<file path="src/rtl/decode_pkg.sv">
// Shared decode-stage definitions.
//   DATA_WIDTH     default operand / PC / immediate width
//   ADDRESS_WIDTH  default register address width
//   ZERO_ADDR      address of the hard-wired zero register (x0)
//   ctrl_t         decoded control bundle carried from D into E (11 bits)
//   CTRL_NOP       all-zero control bundle used for bubbles
package decode_pkg;

    localparam int DATA_WIDTH    = 32;
    localparam int ADDRESS_WIDTH = 5;

    localparam logic [ADDRESS_WIDTH-1:0] ZERO_ADDR = '0;

    typedef struct packed {
        logic       reg_write;
        logic [1:0] result_src;
        logic       mem_write;
        logic       jump;
        logic       branch;
        logic [3:0] alu_control;
        logic       alu_src;
    } ctrl_t;

    localparam ctrl_t CTRL_NOP = '0;

endpackage

</file>
<file path="src/rtl/operand_bypass.sv">
// Register-file read bypass for one operand.
// Ports:
//   rs_i  in   source register address
//   rd_i  in   value read for that address (or the currently held operand)
//   we_i  in   writeback write enable, already qualified by the caller
//   a3_i  in   writeback address
//   wd3_i in   writeback data
//   op_o  out  operand after bypass: 0 for x0, writeback data on a match,
//              otherwise rd_i
// Writes to x0 never bypass, so a stray writeback to x0 cannot make x0 read
// non-zero.
module operand_bypass #(
    parameter int DATA_WIDTH    = 32,
    parameter int ADDRESS_WIDTH = 5
) (
    input  logic [ADDRESS_WIDTH-1:0] rs_i,
    input  logic [DATA_WIDTH-1:0]    rd_i,
    input  logic                     we_i,
    input  logic [ADDRESS_WIDTH-1:0] a3_i,
    input  logic [DATA_WIDTH-1:0]    wd3_i,
    output logic [DATA_WIDTH-1:0]    op_o
);

    always_comb begin
        op_o = rd_i;
        if (rs_i == '0) begin
            op_o = '0;
        end else if (we_i && (a3_i != '0) && (a3_i == rs_i)) begin
            op_o = wd3_i;
        end
    end

endmodule

</file>
<file path="src/rtl/decode_execute_reg.sv">
// Decode -> Execute pipeline register with writeback bypass.
// Ports:
//   clk, rst            clock, synchronous active-high reset
//   stall_e, flush_e    hold E contents / replace them with a bubble
//   valid_d, ctrl_d     D-stage valid and control bundle
//   rd1_d, rd2_d        register file read data
//   rs1_d, rs2_d, rd_d  source / destination addresses
//   imm_ext_d, pc_d, pc_plus4_d
//   we3_w, a3_w, wd3_w  writeback port (same signals as the register file)
//   *_e                 registered E-stage copies of the D-stage fields
// Edge priority is rst > flush_e > stall_e > load. All outputs are flops.
module decode_execute_reg
    import decode_pkg::ctrl_t;
    import decode_pkg::CTRL_NOP;
#(
    parameter int DATA_WIDTH    = decode_pkg::DATA_WIDTH,
    parameter int ADDRESS_WIDTH = decode_pkg::ADDRESS_WIDTH
) (
    input  logic                     clk,
    input  logic                     rst,
    input  logic                     stall_e,
    input  logic                     flush_e,
    input  logic                     valid_d,
    input  ctrl_t                    ctrl_d,
    input  logic [DATA_WIDTH-1:0]    rd1_d,
    input  logic [DATA_WIDTH-1:0]    rd2_d,
    input  logic [ADDRESS_WIDTH-1:0] rs1_d,
    input  logic [ADDRESS_WIDTH-1:0] rs2_d,
    input  logic [ADDRESS_WIDTH-1:0] rd_d,
    input  logic [DATA_WIDTH-1:0]    imm_ext_d,
    input  logic [DATA_WIDTH-1:0]    pc_d,
    input  logic [DATA_WIDTH-1:0]    pc_plus4_d,
    input  logic                     we3_w,
    input  logic [ADDRESS_WIDTH-1:0] a3_w,
    input  logic [DATA_WIDTH-1:0]    wd3_w,
    output logic                     valid_e,
    output ctrl_t                    ctrl_e,
    output logic [DATA_WIDTH-1:0]    rd1_e,
    output logic [DATA_WIDTH-1:0]    rd2_e,
    output logic [ADDRESS_WIDTH-1:0] rs1_e,
    output logic [ADDRESS_WIDTH-1:0] rs2_e,
    output logic [ADDRESS_WIDTH-1:0] rd_e,
    output logic [DATA_WIDTH-1:0]    imm_ext_e,
    output logic [DATA_WIDTH-1:0]    pc_e,
    output logic [DATA_WIDTH-1:0]    pc_plus4_e
);

    logic                     valid_q;
    ctrl_t                    ctrl_q;
    logic [DATA_WIDTH-1:0]    rd1_q, rd2_q;
    logic [ADDRESS_WIDTH-1:0] rs1_q, rs2_q, rd_q;
    logic [DATA_WIDTH-1:0]    imm_ext_q, pc_q, pc_plus4_q;

    // One bypass per operand serves both paths: while stalled it looks at the
    // held address/value so a writeback landing during the stall is not lost;
    // otherwise it looks at the incoming D-stage read. A bubble held in E must
    // not pick up writebacks, hence the valid_q qualifier on the stall path.
    logic [ADDRESS_WIDTH-1:0] rs1_sel, rs2_sel;
    logic [DATA_WIDTH-1:0]    rd1_sel, rd2_sel;
    logic                     byp_we;
    logic [DATA_WIDTH-1:0]    rd1_d_byp, rd2_d_byp;

    assign rs1_sel = stall_e ? rs1_q : rs1_d;
    assign rs2_sel = stall_e ? rs2_q : rs2_d;
    assign rd1_sel = stall_e ? rd1_q : rd1_d;
    assign rd2_sel = stall_e ? rd2_q : rd2_d;
    assign byp_we  = we3_w && (!stall_e || valid_q);

    operand_bypass #(
        .DATA_WIDTH    (DATA_WIDTH),
        .ADDRESS_WIDTH (ADDRESS_WIDTH)
    ) u_byp1 (
        .rs_i  (rs1_sel),
        .rd_i  (rd1_sel),
        .we_i  (byp_we),
        .a3_i  (a3_w),
        .wd3_i (wd3_w),
        .op_o  (rd1_d_byp)
    );

    operand_bypass #(
        .DATA_WIDTH    (DATA_WIDTH),
        .ADDRESS_WIDTH (ADDRESS_WIDTH)
    ) u_byp2 (
        .rs_i  (rs2_sel),
        .rd_i  (rd2_sel),
        .we_i  (byp_we),
        .a3_i  (a3_w),
        .wd3_i (wd3_w),
        .op_o  (rd2_d_byp)
    );

    always_ff @(posedge clk) begin
        // An invalid D-stage instruction loads as a bubble, identical to flush.
        if (rst || flush_e || (!stall_e && !valid_d)) begin
            valid_q    <= 1'b0;
            ctrl_q     <= CTRL_NOP;
            rd1_q      <= '0;
            rd2_q      <= '0;
            rs1_q      <= '0;
            rs2_q      <= '0;
            rd_q       <= '0;
            imm_ext_q  <= '0;
            pc_q       <= '0;
            pc_plus4_q <= '0;
        end else if (stall_e) begin
            rd1_q <= rd1_d_byp;
            rd2_q <= rd2_d_byp;
        end else begin
            valid_q    <= 1'b1;
            ctrl_q     <= ctrl_d;
            rd1_q      <= rd1_d_byp;
            rd2_q      <= rd2_d_byp;
            rs1_q      <= rs1_d;
            rs2_q      <= rs2_d;
            rd_q       <= rd_d;
            imm_ext_q  <= imm_ext_d;
            pc_q       <= pc_d;
            pc_plus4_q <= pc_plus4_d;
        end
    end

    assign valid_e    = valid_q;
    assign ctrl_e     = ctrl_q;
    assign rd1_e      = rd1_q;
    assign rd2_e      = rd2_q;
    assign rs1_e      = rs1_q;
    assign rs2_e      = rs2_q;
    assign rd_e       = rd_q;
    assign imm_ext_e  = imm_ext_q;
    assign pc_e       = pc_q;
    assign pc_plus4_e = pc_plus4_q;

endmodule

</file>
<file path="config.mk">
export PLATFORM = ihp-sg13g2
export DESIGN_NAME = decode_execute_reg
export DESIGN_NICKNAME = d
export VERILOG_FILES = /design/src/rtl/decode_pkg.sv /design/src/rtl/operand_bypass.sv /design/src/rtl/decode_execute_reg.sv
export SDC_FILE = /design/constraint.sdc
export NUM_CORES = 1
export LEC_CHECK = 0
export CORE_MARGIN = 35
export CORE_UTILIZATION = 30
export DETAILED_ROUTE_END_ITERATION = 7
export DONT_BUFFER_PORTS = 1
export SYNTH_ARGS = -nofsm -noshare
export SYNTH_HDL_FRONTEND = slang
export SYNTH_SLANG_ARGS = --single-unit
</file>
<file path="constraint.sdc">
create_clock -name clk -period 1.5 [get_ports clk]
set_input_delay 0 -clock clk [delete_from_list [all_inputs] [get_ports clk]]
set_output_delay 0 -clock clk [all_outputs]
set_load 0.05 [all_outputs]
</file>
# Word-level counts from Yosys, hierarchy flattened
# Index checks and enable logic that the tools add are counted.
word_totals:
  latch_bits: 0
  in_bits: 229
  ramBits: 0
  mem_bits_ro: 0
  word_cells: 41
  regBits: 187
  mem_count: 0
  output_inout_bits: 187
op_classes:
  order_cmp: 0
  shift: 0
  n_mul: 0
  n_bitwise: 0
  eq_ne: 4
  n_reduce_logical: 15
  add_sub_neg: 0
  div: 0
  muxes: 6
ops:
  columns: ["operator", "n"]
  rows:
  - ["$mux 32", 4]
  - ["$eq 5x5->1", 2]
  - ["$logic_not 5->1", 2]
  - ["$mux 5", 2]
  - ["$logic_and 1x1->1", 5]
  - ["$reduce_bool 5->1", 1]
  - ["$ne 2x1->1 const B", 2]
  - ["$reduce_or 2->1", 2]
  - ["$logic_or 1x1->1", 3]
  - ["$logic_not 1->1", 2]

# Logic depth before layout (Yosys ltp)
# Gate-level depths: netlist of the first run.
depth:
  word_depth: 6
  mapped_depth: 9
  ltp_nobuf: 5

# Cells and area by module
# Synthesis of the first run repeated with hierarchy kept, for this count alone.
hier_totals:
  cells_unflattened: 1053
  area_unflattened_um2: 19043.9
modules_own_cells:
  columns: ["mod", "cells_each", "n_inst", "seq_area_each_um2", "area_each_um2"]
  rows:
  - ["decode_execute_reg", 851, 1, 9160.9, 16478.4]
  - ["operand_bypass", 101, 2, 0.0, 1282.8]

# Least setup slack after synthesis of the first run
# Ideal clock, no wire load.
synth_timing:
  path_type: "flip-flop to flip-flop"
  startpoint: "register valid_q (netlist: valid_e)"
  endpoint: "register rd1_q[10] (netlist: rd1_e[10])"
  setup_time_ps: 128
  path_stages_with_launch: 8
  period_less_slack_ps: 1270
  setup_slack_ps: 230
  n_path_buf: 2
  arrival_ps: 1142
  required_ps: 1372
  cell_sequence: "dfrbpq_1 > inv_1 > a221oi_1 > and2_1 > buf_8 > buf_16 > a221oi_1 > nor3_2"
synth_via:
  elab_chain_len: 5
  word_cells_on_any_way: 6
  classes_between: "eq/ne (1); mux (1); reduce/logical (4)"
synth_rtl:
  columns: ["element", "line_no", "source"]
  rows:
  - ["start: declaration", "decode_execute_reg.sv:48", "logic valid_q;"]
  - ["start signal: assignment", "decode_execute_reg.sv:96", "valid_q <= 1'b0;"]
  - ["start signal: assignment", "decode_execute_reg.sv:110", "valid_q <= 1'b1;"]
  - ["$logic_or 1x1->1 *", "decode_execute_reg.sv:67", "assign byp_we = we3_w && (!stall_e || valid_q);"]
  - ["$logic_and 1x1->1 *", "decode_execute_reg.sv:67", null]
  - ["$logic_and 1x1->1 * (2 in a row)", "operand_bypass.sv:28", "end else if (we_i && (a3_i != '0) && (a3_i == rs_i)) begin"]
  - ["$ne 2x1->1 (no source line) / $mux 32 (equally long branches)", null, null]
  - ["end signal: assignment", "decode_execute_reg.sv:107", "rd1_q <= rd1_d_byp;"]
  - ["end signal: assignment", "decode_execute_reg.sv:112", "rd1_q <= rd1_d_byp;"]
  - ["end: declaration", "decode_execute_reg.sv:50", "logic [DATA_WIDTH-1:0] rd1_q, rd2_q;"]
# Every way passes the cells marked *; elsewhere a longest branch is shown, timed or not.
# A chain may end at the register's enable or synchronous reset.

# Worst setup path after layout of the first run
layout_timing:
  startpoint: "register valid_q (netlist: valid_e)"
  endpoint: "register rd1_q[29] (netlist: rd1_e[29])"
# Same word-level chain as after synthesis.

==> impl_metrics.py, run 1 <==
metrics = {
    "worst_hold_path": {
        "min_to": "imm_ext_e[14]$_SDFFE_PP0N_",
        "min-delay-start": "stall_e",
        "hold_class": "in2reg",
        "min_path_cells": 3,
    },
    "critical_path": {
        "r2r_slack_ns": 0.12,
        "cp.arrival_ns": 1.63,
        "critPathLaunchType": "flop",
        "cp_max_fo": 6,
        "worstReg2RegEnd": "rd1_e[29]$_SDFFE_PP0P_",
        "r2r_cells": 7,
        "r2r-start": "valid_e$_SDFFE_PP0N_",
        "required_ns": 1.75,
        "cp-end-kind": "flop",
        "crit_type": "reg2reg",
    },
    "floorplan": {
        "dieArea_um2": 96500,
        "nWellTaps": 0,
        "die_w_um": 311,
        "pin_count": 416,
        "initial_core_util_pct": 30.8,
        "core_area_um2": 56400,
        "fp.dieH_um": 311,
        "rows": 62,
    },
    "timing": {
        "fmax_ghz": 0.722,
        "setup_viol": 0,
        "holdWs_ns": -0.132,
        "tightest_slew_ns": 0.710,
        "clock_skew_ns": 0.00678,
        "period_share_pct": 92.3,
        "fin_crit_ns": 1.38,
        "drv_fanout": 2,
        "slew_violations": 0,
        "slew_headroom_pct": 71.7,
        "hold_viol": 40,
    },
    "clock_network": {
        "htreeDepth": 5,
        "clk_path_buf_depth": 3,
        "clk_pin_slew_worst_paths_ns": 0.03,
        "cts_tree": "done",
        "numCtsBuffers": 49,
        "clock-sinks": 187,
        "cts_root_buffer": "buf_8",
        "clk_latency_ns": 0.38,
    },
    "synthesis": {
        "synth_xor_area_share_pct": 0.835,
        "synth-compound-area-share_pct": 11.6,
        "synth_ff_type": "dfrbpq_1",
        "yosys_warnings": 1,
        "yosys.area_share.simple_pct": 27.2,
        "synth_comb_area_leader": "simple AND/OR/NAND/NOR gates",
        "syn_area_um2": 17400,
        "ys_ff_latch": 187,
        "synth_cells": 931,
        "ys_types": 24,
        "synthMuxAreaShare_pct": 1.05,
        "seq_area_frac_synth_pct": 52.7,
        "avgSynthCellArea_um2": 18.7,
    },
    "finish": {
        "layout.area.seq_um2": 9160,
        "multi_input_comb_area_um2": 7060,
        "final_common_cell": "dlygate4sd3_1",
        "final_cell_mix": "dlygate4sd3_1, dfrbpq_1, tiehi, nor2b_1, nor3_2",
        "drive_gt1_share_pct": 13.9,
        "fin_nets": 1744,
        "fillers": 3079,
        "syn_to_final_growth_pct": 47.6,
    },
    "detailed_routing": {
        "viasPerCell": 6.25,
        "avgRoutedWirePerCell_um": 43.0,
        "antenna_left": 0,
        "drc_errors": 0,
        "firstDrtPassIters": 5,
        "vias": 9494,
        "drt_wl_total_um": 65400,
        "drtIter0Drc": 895,
    },
    "outcome": {
        "violations": "negative hold slack, max-fanout violations",
        "status": "finished with violations",
    },
    "placed_design": {
        "port_buffers": 0,
        "gp_congestion": 0.624,
        "dp_hpwl_um": 42600,
    },
    "power": {
        "p_leak_nw": 2160,
        "p_per_area_nw_per_um2": 523,
        "irDropWorstVdd_v": 0.00765,
        "power_mw": 13.4,
    },
    "global_route": {
        "grtUsageTotal_pct": 7.81,
        "grt-ovfl-total": 0,
        "grt_pass1_wl_um": 82500,
        "grt_pass1_vias": 8839,
        "grt_start_max_net_pins": 370,
        "antenna_found_initial": 2,
    },
    "flow_run": {
        "cap_violations": 0,
    },
}
[area by class of cell]
| type | instances | share of cell area (%) |
|---|---|---|
| Clock inverter | 5 | 0.106 |
| Sequential cell | 187 | 35.7 |
| Inverter | 3 | 0.0636 |
| Tie cell | 187 | 5.29 |
| Multi-Input combinational cell | 647 | 27.5 |
| Clock buffer | 49 | 5.86 |
| Antenna cell | 1 | 0.0212 |
| Timing Repair Buffer | 440 | 25.4 |
[sequential cells by signal, summed over array words and instances, names as in the netlist]
name,cells
ctrl_e,11
imm_ext_e,32
pc_e,32
pc_plus4_e,32
rd1_e,32
rd2_e,32
rd_e,5
rs1_e,5
rs2_e,5
valid_e,1
[through the flow]
stage,worst slack (ns),cells,utilization [%],setup TNS (ns),instance area [um^2]
2_1_floorplan,0.230,1117,-,0,18700
3_3_place_gp,0.119,1125,33.0,0,18600
3_5_place_dp,0.0293,1125,33.0,0,18600
4_1_cts,0.0812,1416,42.6,0,24000
5_1_grt,-0.0194,1519,45.5,-0.0876,25700
6_report,0.116,1519,45.5,0,25700
[report_power, final]
group	total (mW)	switching [mW]	internal [mW]
clock network	4.93	1.74	3.18
logic	1.33	0.559	0.772
registers	7.18	0.273	6.90
total	13.4	2.58	10.9
[synth_stat cells, types with 2 or more instances]
cell type / instances / area share, %
a21oi_1: 113 / 5.9
a221oi_1: 65 / 5.4
a22oi_1: 2 / 0.12
and2_1: 12 / 0.63
and4_1: 2 / 0.17
buf_1: 61 / 2.5
buf_16: 8 / 2.1
buf_2: 16 / 0.84
buf_8: 8 / 1.1
dfrbpq_1: 187 / 53
inv_1: 3 / 0.094
mux2_1: 9 / 0.94
nand2_2: 2 / 0.13
nand4_1: 2 / 0.13
nor2_1: 116 / 4.8
nor2b_1: 177 / 9.2
nor3_1: 10 / 0.52
nor3_2: 120 / 11
nor4_1: 3 / 0.19
o21ai_1: 2 / 0.10
xnor2_1: 10 / 0.84
[metal layers]
metal   global-route usage [%]  wire length, um
Metal2                    19.1            33800
Metal3                    12.7            28900
Metal4                  0.0346             2600
Metal5                       0               72
[repair_timing]
item | 4_1_cts | 5_1_grt
hold buffers | 237 | 101
gates resized for setup | 0 | 1
endpoints found under the setup margin | 0 | 6
hold endpoints to repair | 187 | 90
setup buffers | 0 | 1
[worst max-delay path by stage]
stage | cells past startpoint | start | end | slack [ns]
global placement | 8 | valid_e$_SDFFE_PP0N_ | rd2_e[31]$_SDFFE_PP0P_ | 0.12
finish | 7 | valid_e$_SDFFE_PP0N_ | rd1_e[29]$_SDFFE_PP0P_ | 0.12
detailed placement | 7 | stall_e | rd2_e[27]$_SDFFE_PP0P_ | 0.03
CTS | 7 | valid_e$_SDFFE_PP0N_ | rd2_e[27]$_SDFFE_PP0P_ | 0.08
global route | 7 | valid_e$_SDFFE_PP0N_ | rd2_e[4]$_SDFFE_PP0P_ | -0.02
floorplan | 7 | valid_e$_SDFFE_PP0N_ | rd1_e[10]$_SDFFE_PP0P_ | 0.23
[critical path, cell delays in order (launching register included)]
cell and delay, ns:
dfrbpq_1 0.19, inv_1 0.06, a221oi_1 0.25, buf_1 0.15
nand2_2 0.17, buf_1 0.21, nor3_2 0.15, nor3_2 0.06
[logic make-up (layout without fill, tap and decap cells)]
group | after synthesis | count (layout)
simple gates | 445 | 445
flops | 187 | 187
compound gates | 182 | 182
buf+inv | 96 | 497
xor+xnor | 10 | 10
mux | 10 | 10
other cells | 1 | 188
(Power assumes the default switching activity.)
==> run 2, diff against run 1 <==
CORE_MARGIN = 24   (was 35)
==> impl_metrics.py, run 2 (synthesis gave the netlist of run 1 again) <==
metrics = {
    "critical_path": {
        "cp_slowest_cell": "and4_1",
        "r2r-start": "rs2_e[2]$_SDFF_PP0_",
        "cp-end-kind": "flop",
        "required_ns": 1.73,
        "cp_max_fo": 8,
        "slowest_delay_ns": 0.21,
        "cp_top_family": "simple AND/OR/NAND/NOR gates",
        "cp.arrival_ns": 1.60,
        "crit_start": "rs2_e[2]$_SDFF_PP0_",
        "cp.depth": 7,
        "r2r_cells": 7,
        "crit_end": "rd2_e[3]$_SDFFE_PP0P_",
        "critPathLaunchType": "flop",
        "worstReg2RegEnd": "rd2_e[3]$_SDFFE_PP0P_",
        "r2r_slack_ns": 0.13,
        "critical_path_buf_inv_count": 2,
        "crit_chain": "mux2_1 -> xnor2_1 -> and4_1 -> buf_8 -> buf_1 -> a221oi_1 -> nor3_2",
        "crit_type": "reg2reg",
    },
    "power": {
        "p_per_area_nw_per_um2": 524,
        "p_leak_nw": 2220,
        "power_mw": 13.3,
        "irDropWorstVdd_v": 0.0103,
    },
    "global_route": {
        "grtUsageTotal_pct": 8.25,
        "grt_start_max_net_pins": 370,
        "antenna_found_initial": 0,
        "grt_pass1_vias": 8675,
        "grt_pass1_wl_um": 76300,
        "top_usage_layer": "Metal2",
        "use_metal3_pct": 12.9,
        "grt-ovfl-total": 0,
        "metal2_usage_pct": 20.8,
        "grtUsagemetal4_pct": 0.173,
    },
    "timing": {
        "hold_viol": 79,
        "setup_viol": 0,
        "clock_skew_ns": 0.00557,
        "drv_fanout": 1,
        "slew_headroom_pct": 83.7,
        "holdWs_ns": -0.115,
        "fmax_ghz": 0.732,
        "slew_violations": 0,
        "fin_crit_ns": 1.37,
        "period_share_pct": 91.1,
        "tightest_slew_ns": 0.409,
    },
    "floorplan": {
        "rows": 63,
        "nWellTaps": 0,
        "die_w_um": 289,
        "pin_count": 416,
        "initial_core_util_pct": 30.4,
        "dieArea_um2": 83400,
        "fp.dieH_um": 289,
        "core_area_um2": 57300,
    },
    "finish": {
        "antenna_cells": 0,
        "final_common_cell": "dlygate4sd3_1",
        "final_cell_mix": "dlygate4sd3_1, dfrbpq_1, tiehi, nor2b_1, nor3_2",
        "drive_gt1_share_pct": 14.1,
        "stdcell_count": 1507,
        "syn_to_final_growth_pct": 46.4,
        "fin_nets": 1733,
        "post-route-util_pct": 44.4,
    },
    "placed_design": {
        "dp_hpwl_um": 37900,
        "port_buffers": 0,
        "gp_congestion": 0.628,
        "place_inst": 1130,
    },
    "detailed_routing": {
        "viasPerCell": 6.02,
        "antenna_left": 0,
        "drc_errors": 0,
        "drtIter0Drc": 760,
        "firstDrtPassIters": 5,
        "vias": 9068,
        "drt_wl_total_um": 57100,
        "avgRoutedWirePerCell_um": 37.9,
    },
    "worst_hold_path": {
        "min_path_cells": 2,
        "hold_class": "in2reg",
    },
    "outcome": {
        "violations": "negative hold slack, max-fanout violations",
        "status": "finished with violations",
    },
    "clock_network": {
        "cts_tree": "done",
        "htreeDepth": 5,
        "cts_root_buffer": "buf_8",
        "numCtsBuffers": 49,
        "clk_pin_slew_worst_paths_ns": 0.03,
        "clk_latency_ns": 0.37,
        "clk_path_buf_depth": 3,
        "clock-sinks": 187,
    },
    "flow_run": {
        "cap_violations": 0,
    },
}
[run 2: cell types whose count changed in the layout (fill, tap and decap cells not counted), moves of 5 or more]
cell and delta:
buf_4 +5, dlygate4sd3_1 -16, buf_2 -5, buf_1 +6
[run 2: layer usage]
metal / routed length, um / vias up
Metal1: - / 4357
Metal2: 30900 / 4430
Metal3: 24400 / 277
Metal4: 1810 / 4
Metal5: 25 / -
[run 2: worst min path at each step]
stage                    from  slack (ns)                           to
2_1_floorplan        wd3_w[0]        0.14        rd1_e[0]$_SDFFE_PP0P_
3_3_place_gp        wd3_w[31]        0.15       rd1_e[31]$_SDFFE_PP0P_
3_5_place_dp        wd3_w[26]        0.15       rd1_e[26]$_SDFFE_PP0P_
4_1_cts        pc_plus4_d[31]       -0.23  pc_plus4_e[31]$_SDFFE_PP0N_
5_1_grt               flush_e        0.03   imm_ext_e[11]$_SDFFE_PP0N_
6_report              stall_e       -0.11        pc_e[14]$_SDFFE_PP0N_
[run 2: where the power goes]
part           total (mW)  internal, mW  switching, mW
sequential           7.17          6.90          0.263
clock                4.89          3.18           1.71
combinational        1.29         0.749          0.537
total                13.3          10.8           2.51
[run 2: what timing repair did]
| item | 4_1_cts | 5_1_grt |
|---|---|---|
| setup buffers | 1 | 0 |
| endpoints found under the hold margin | 187 | 68 |
| endpoints found under the setup margin | 10 | 30 |
| gates resized for setup | 2 | 4 |
| hold buffers | 239 | 83 |
| cloned | 0 | 0 |
[run 2: cell type report]
class / count / area, um^2
fillers: 3198 / 31800
repair buffers: 429 / 6320
clock inverters: 5 / 27.2
flip-flops and latches: 187 / 9160
multi-input cells: 647 / 7060
clock buffers: 49 / 1500
tie cells: 187 / 1360
inverters: 3 / 16.3
[run 2: stage by stage]
step	worst slack (ns)	cell area (um^2)	setup TNS [ns]
after floorplan	0.230	18700	0
after global placement	0.0107	18600	0
after global routing	-0.0209	25400	-0.0270
final	0.134	25400	0
after detailed placement	-0.0925	18600	-0.490
after CTS	0.0294	24100	0
==> run 3, diff against run 2 <==
ABC_AREA = 1   (was default)
==> impl_metrics.py, run 3 <==
metrics = {
    "detailed_routing": {
        "wl_metal3_um": 24400,
        "drtIter0Drc": 943,
        "antenna_left": 0,
        "drc_errors": 0,
        "viasPerCell": 5.85,
        "dr_wl_metal4_um": 4540,
        "avgRoutedWirePerCell_um": 34.0,
        "vias": 10400,
        "drt_wl_total_um": 60200,
        "firstDrtPassIters": 5,
        "metal2_length_um": 31000,
    },
    "power": {
        "swShare_pct": 19.1,
        "switching_power_mw": 2.52,
        "irDropWorstVdd_v": 0.0101,
        "p_leak_nw": 2090,
        "power_frac_clock_pct": 37.3,
        "p_per_area_nw_per_um2": 513,
        "p_seq_share_pct": 54.5,
        "power_frac_comb_pct": 8.2,
        "intPower_mw": 10.7,
    },
    "synthesis": {
        "synth_top_area_cell": "dfrbpq_1",
        "synth.top_cells.by_area": "dfrbpq_1, nand2_1, a21oi_1",
        "ys_ff_latch": 187,
        "yosys_warnings": 1,
        "yosys-top-cells-count": "nand2_1, dfrbpq_1, a21oi_1",
        "syn_area_um2": 17000,
        "seq_area_frac_synth_pct": 54.0,
        "synth_cells": 1153,
        "yosysTopAreaCellShare_pct": 54.0,
        "ys_types": 22,
        "post-synth-top-count-cell": "nand2_1",
        "synth_ff_type": "dfrbpq_1",
        "avgSynthCellArea_um2": 14.7,
    },
    "critical_path": {
        "critPathLaunchType": "input pin",
        "slowest_delay_ns": 0.42,
        "critical_path_buf_inv_count": 7,
        "cp.arrival_ns": 1.68,
        "crit_type": "in2reg",
        "r2r_slack_ns": 0.14,
        "r2r-start": "rs1_e[0]$_SDFF_PP0_",
        "crit_chain": "dlygate4sd3_1 -> nor3_2 -> inv_1 -> buf_2 -> buf_4 -> buf_2 -> buf_1 -> a21oi_1 -> dlygate4sd3_1",
        "worstReg2RegEnd": "rd1_e[1]$_SDFFE_PP0P_",
        "r2r_cells": 8,
        "crit_end": "rd_e[0]$_SDFFE_PP0N_",
        "crit_start": "flush_e",
        "required_ns": 1.75,
        "cp-end-kind": "flop",
        "cp_slowest_cell": "dlygate4sd3_1",
        "cp_top_family": "buffers and inverters",
        "cp.depth": 9,
        "cp_max_fo": 8,
    },
    "floorplan": {
        "nWellTaps": 0,
        "die_w_um": 286,
        "pin_count": 416,
        "initial_core_util_pct": 30.5,
        "dieArea_um2": 81700,
        "fp.dieH_um": 286,
        "rows": 62,
        "core_area_um2": 55700,
    },
    "timing": {
        "hold_viol": 69,
        "fmax_ghz": 0.702,
        "fin_crit_ns": 1.42,
        "tightest_slew_ns": 0.317,
        "worst_slack_ns": 0.0754,
        "rsz0062_at_grt": "no",
        "drv_fanout": 1,
        "slew_headroom_pct": 87.3,
        "period_share_pct": 95.0,
        "slew_violations": 0,
        "holdWs_ns": -0.145,
        "clock_skew_ns": 0.00933,
        "setup_viol": 0,
        "tns_ns": 0,
    },
    "clock_network": {
        "postCtsSetupRepairBufs": 0,
        "clk_path_buf_depth": 3,
        "clk_latency_ns": 0.38,
        "cts_tree": "done",
        "numCtsBuffers": 49,
        "clock-sinks": 187,
        "htreeDepth": 5,
        "cts_root_buffer": "buf_8",
        "clk_pin_slew_worst_paths_ns": 0.03,
    },
    "placed_design": {
        "gp_congestion": 0.634,
        "dp_hpwl_um": 40800,
        "post-place-ws_ns": 0.0868,
        "port_buffers": 0,
    },
    "global_route": {
        "grt_start_max_net_pins": 191,
        "antenna_found_initial": 0,
        "grtUsageTotal_pct": 8.97,
        "grt_pass1_wl_um": 81100,
        "grt-ovfl-total": 0,
        "grt_pass1_vias": 9830,
    },
    "outcome": {
        "violations": "negative hold slack, max-fanout violations",
        "status": "finished with violations",
    },
    "flow_run": {
        "cap_violations": 0,
    },
    "finish": {
        "final_cell_mix": "nand2_1, dlygate4sd3_1, dfrbpq_1, tiehi, a21oi_1",
        "antenna_cells": 0,
        "fillers": 3154,
        "fin_nets": 1997,
        "syn_to_final_growth_pct": 51.6,
        "final_common_cell": "nand2_1",
        "post-route-util_pct": 46.2,
        "drive_gt1_share_pct": 5.53,
    },
    "worst_hold_path": {
        "hold_class": "in2reg",
    },
}
## run 3: cell count changes after synthesis, moves of 12 or more
cell	change
a221oi_1	-65
nor2_1	-104
inv_1	+42
nand3_1	+143
and2_1	-12
nor2b_1	-171
nand2_1	+464
a21oi_1	+65
nor3_2	-119
## run 3: power groups by stage
stage	clock network (mW)	registers (mW)	logic [mW]
2_1_floorplan	0	7.21	0.433
3_3_place_gp	0	7.24	0.555
3_5_place_dp	0	7.25	0.566
4_1_cts	4.99	7.18	0.945
5_1_grt	5.24	7.19	1.18
6_report	4.92	7.18	1.09
## run 3: routing by layer
metal / vias up / part of all wire, % / track usage (%)
Metal2: 4851 / 52 / 22.5
Metal5: - / 0.27 / 0
Metal1: 4925 / - / -
Metal4: 19 / 7.6 / 0.778
Metal3: 563 / 41 / 13.6
## run 3: how the worst min path moves through the flow
stage               slack, ns                    endpoint  depth (start not counted)          start
detailed placement       0.11        rd_e[1]$_SDFFE_PP0N_                          2        rd_d[1]
global route            0.005      rd1_e[15]$_SDFFE_PP0P_                          5            rst
floorplan                0.11  imm_ext_e[31]$_SDFFE_PP0N_                          2  imm_ext_d[31]
finish                  -0.14      rd1_e[12]$_SDFFE_PP0P_                          2        stall_e
CTS                     -0.18         rs1_e[1]$_SDFF_PP0_                          3       rs1_d[1]
global placement         0.11  imm_ext_e[15]$_SDFFE_PP0N_                          2  imm_ext_d[15]
## run 3: cells by family after synthesis
group                  count (synthesis)  synth area share, %
AND/OR/NAND/NOR                      645                 29.7
flip-flops                           187                 54.0
AO/OA/AOI/OAI                        180                 9.65
buffers and inverters                136                 6.29
XOR/XNOR                               4                0.342
other                                  1               0.0428
## run 3: final cells by class
| type | count | area [um^2] | share of cell area [%] |
|---|---|---|---|
| Clock buffer | 49 | 1500 | 5.85 |
| Clock inverter | 5 | 27.2 | 0.106 |
| Inverter | 46 | 263 | 1.02 |
| Multi-Input combinational cell | 829 | 6730 | 26.2 |
| Sequential cell | 187 | 9160 | 35.6 |
| Tie cell | 187 | 1360 | 5.28 |
| Timing Repair Buffer | 468 | 6670 | 25.9 |
## run 3: timing repair
item	4_1_cts	5_1_grt
endpoints found under the setup margin	0	7
hold buffers	287	55
gates resized for setup	0	2
hold endpoints to repair	187	71
## run 3: metrics by stage
step | instance area (um^2) | std cells | power, mW
after floorplan | 18300 | 1339 | 7.64
after global placement | 18600 | 1375 | 7.80
after detailed placement | 18600 | 1375 | 7.81
after CTS | 24800 | 1716 | 13.1
after global routing | 25700 | 1771 | 13.6
final | 25700 | 1771 | 13.2
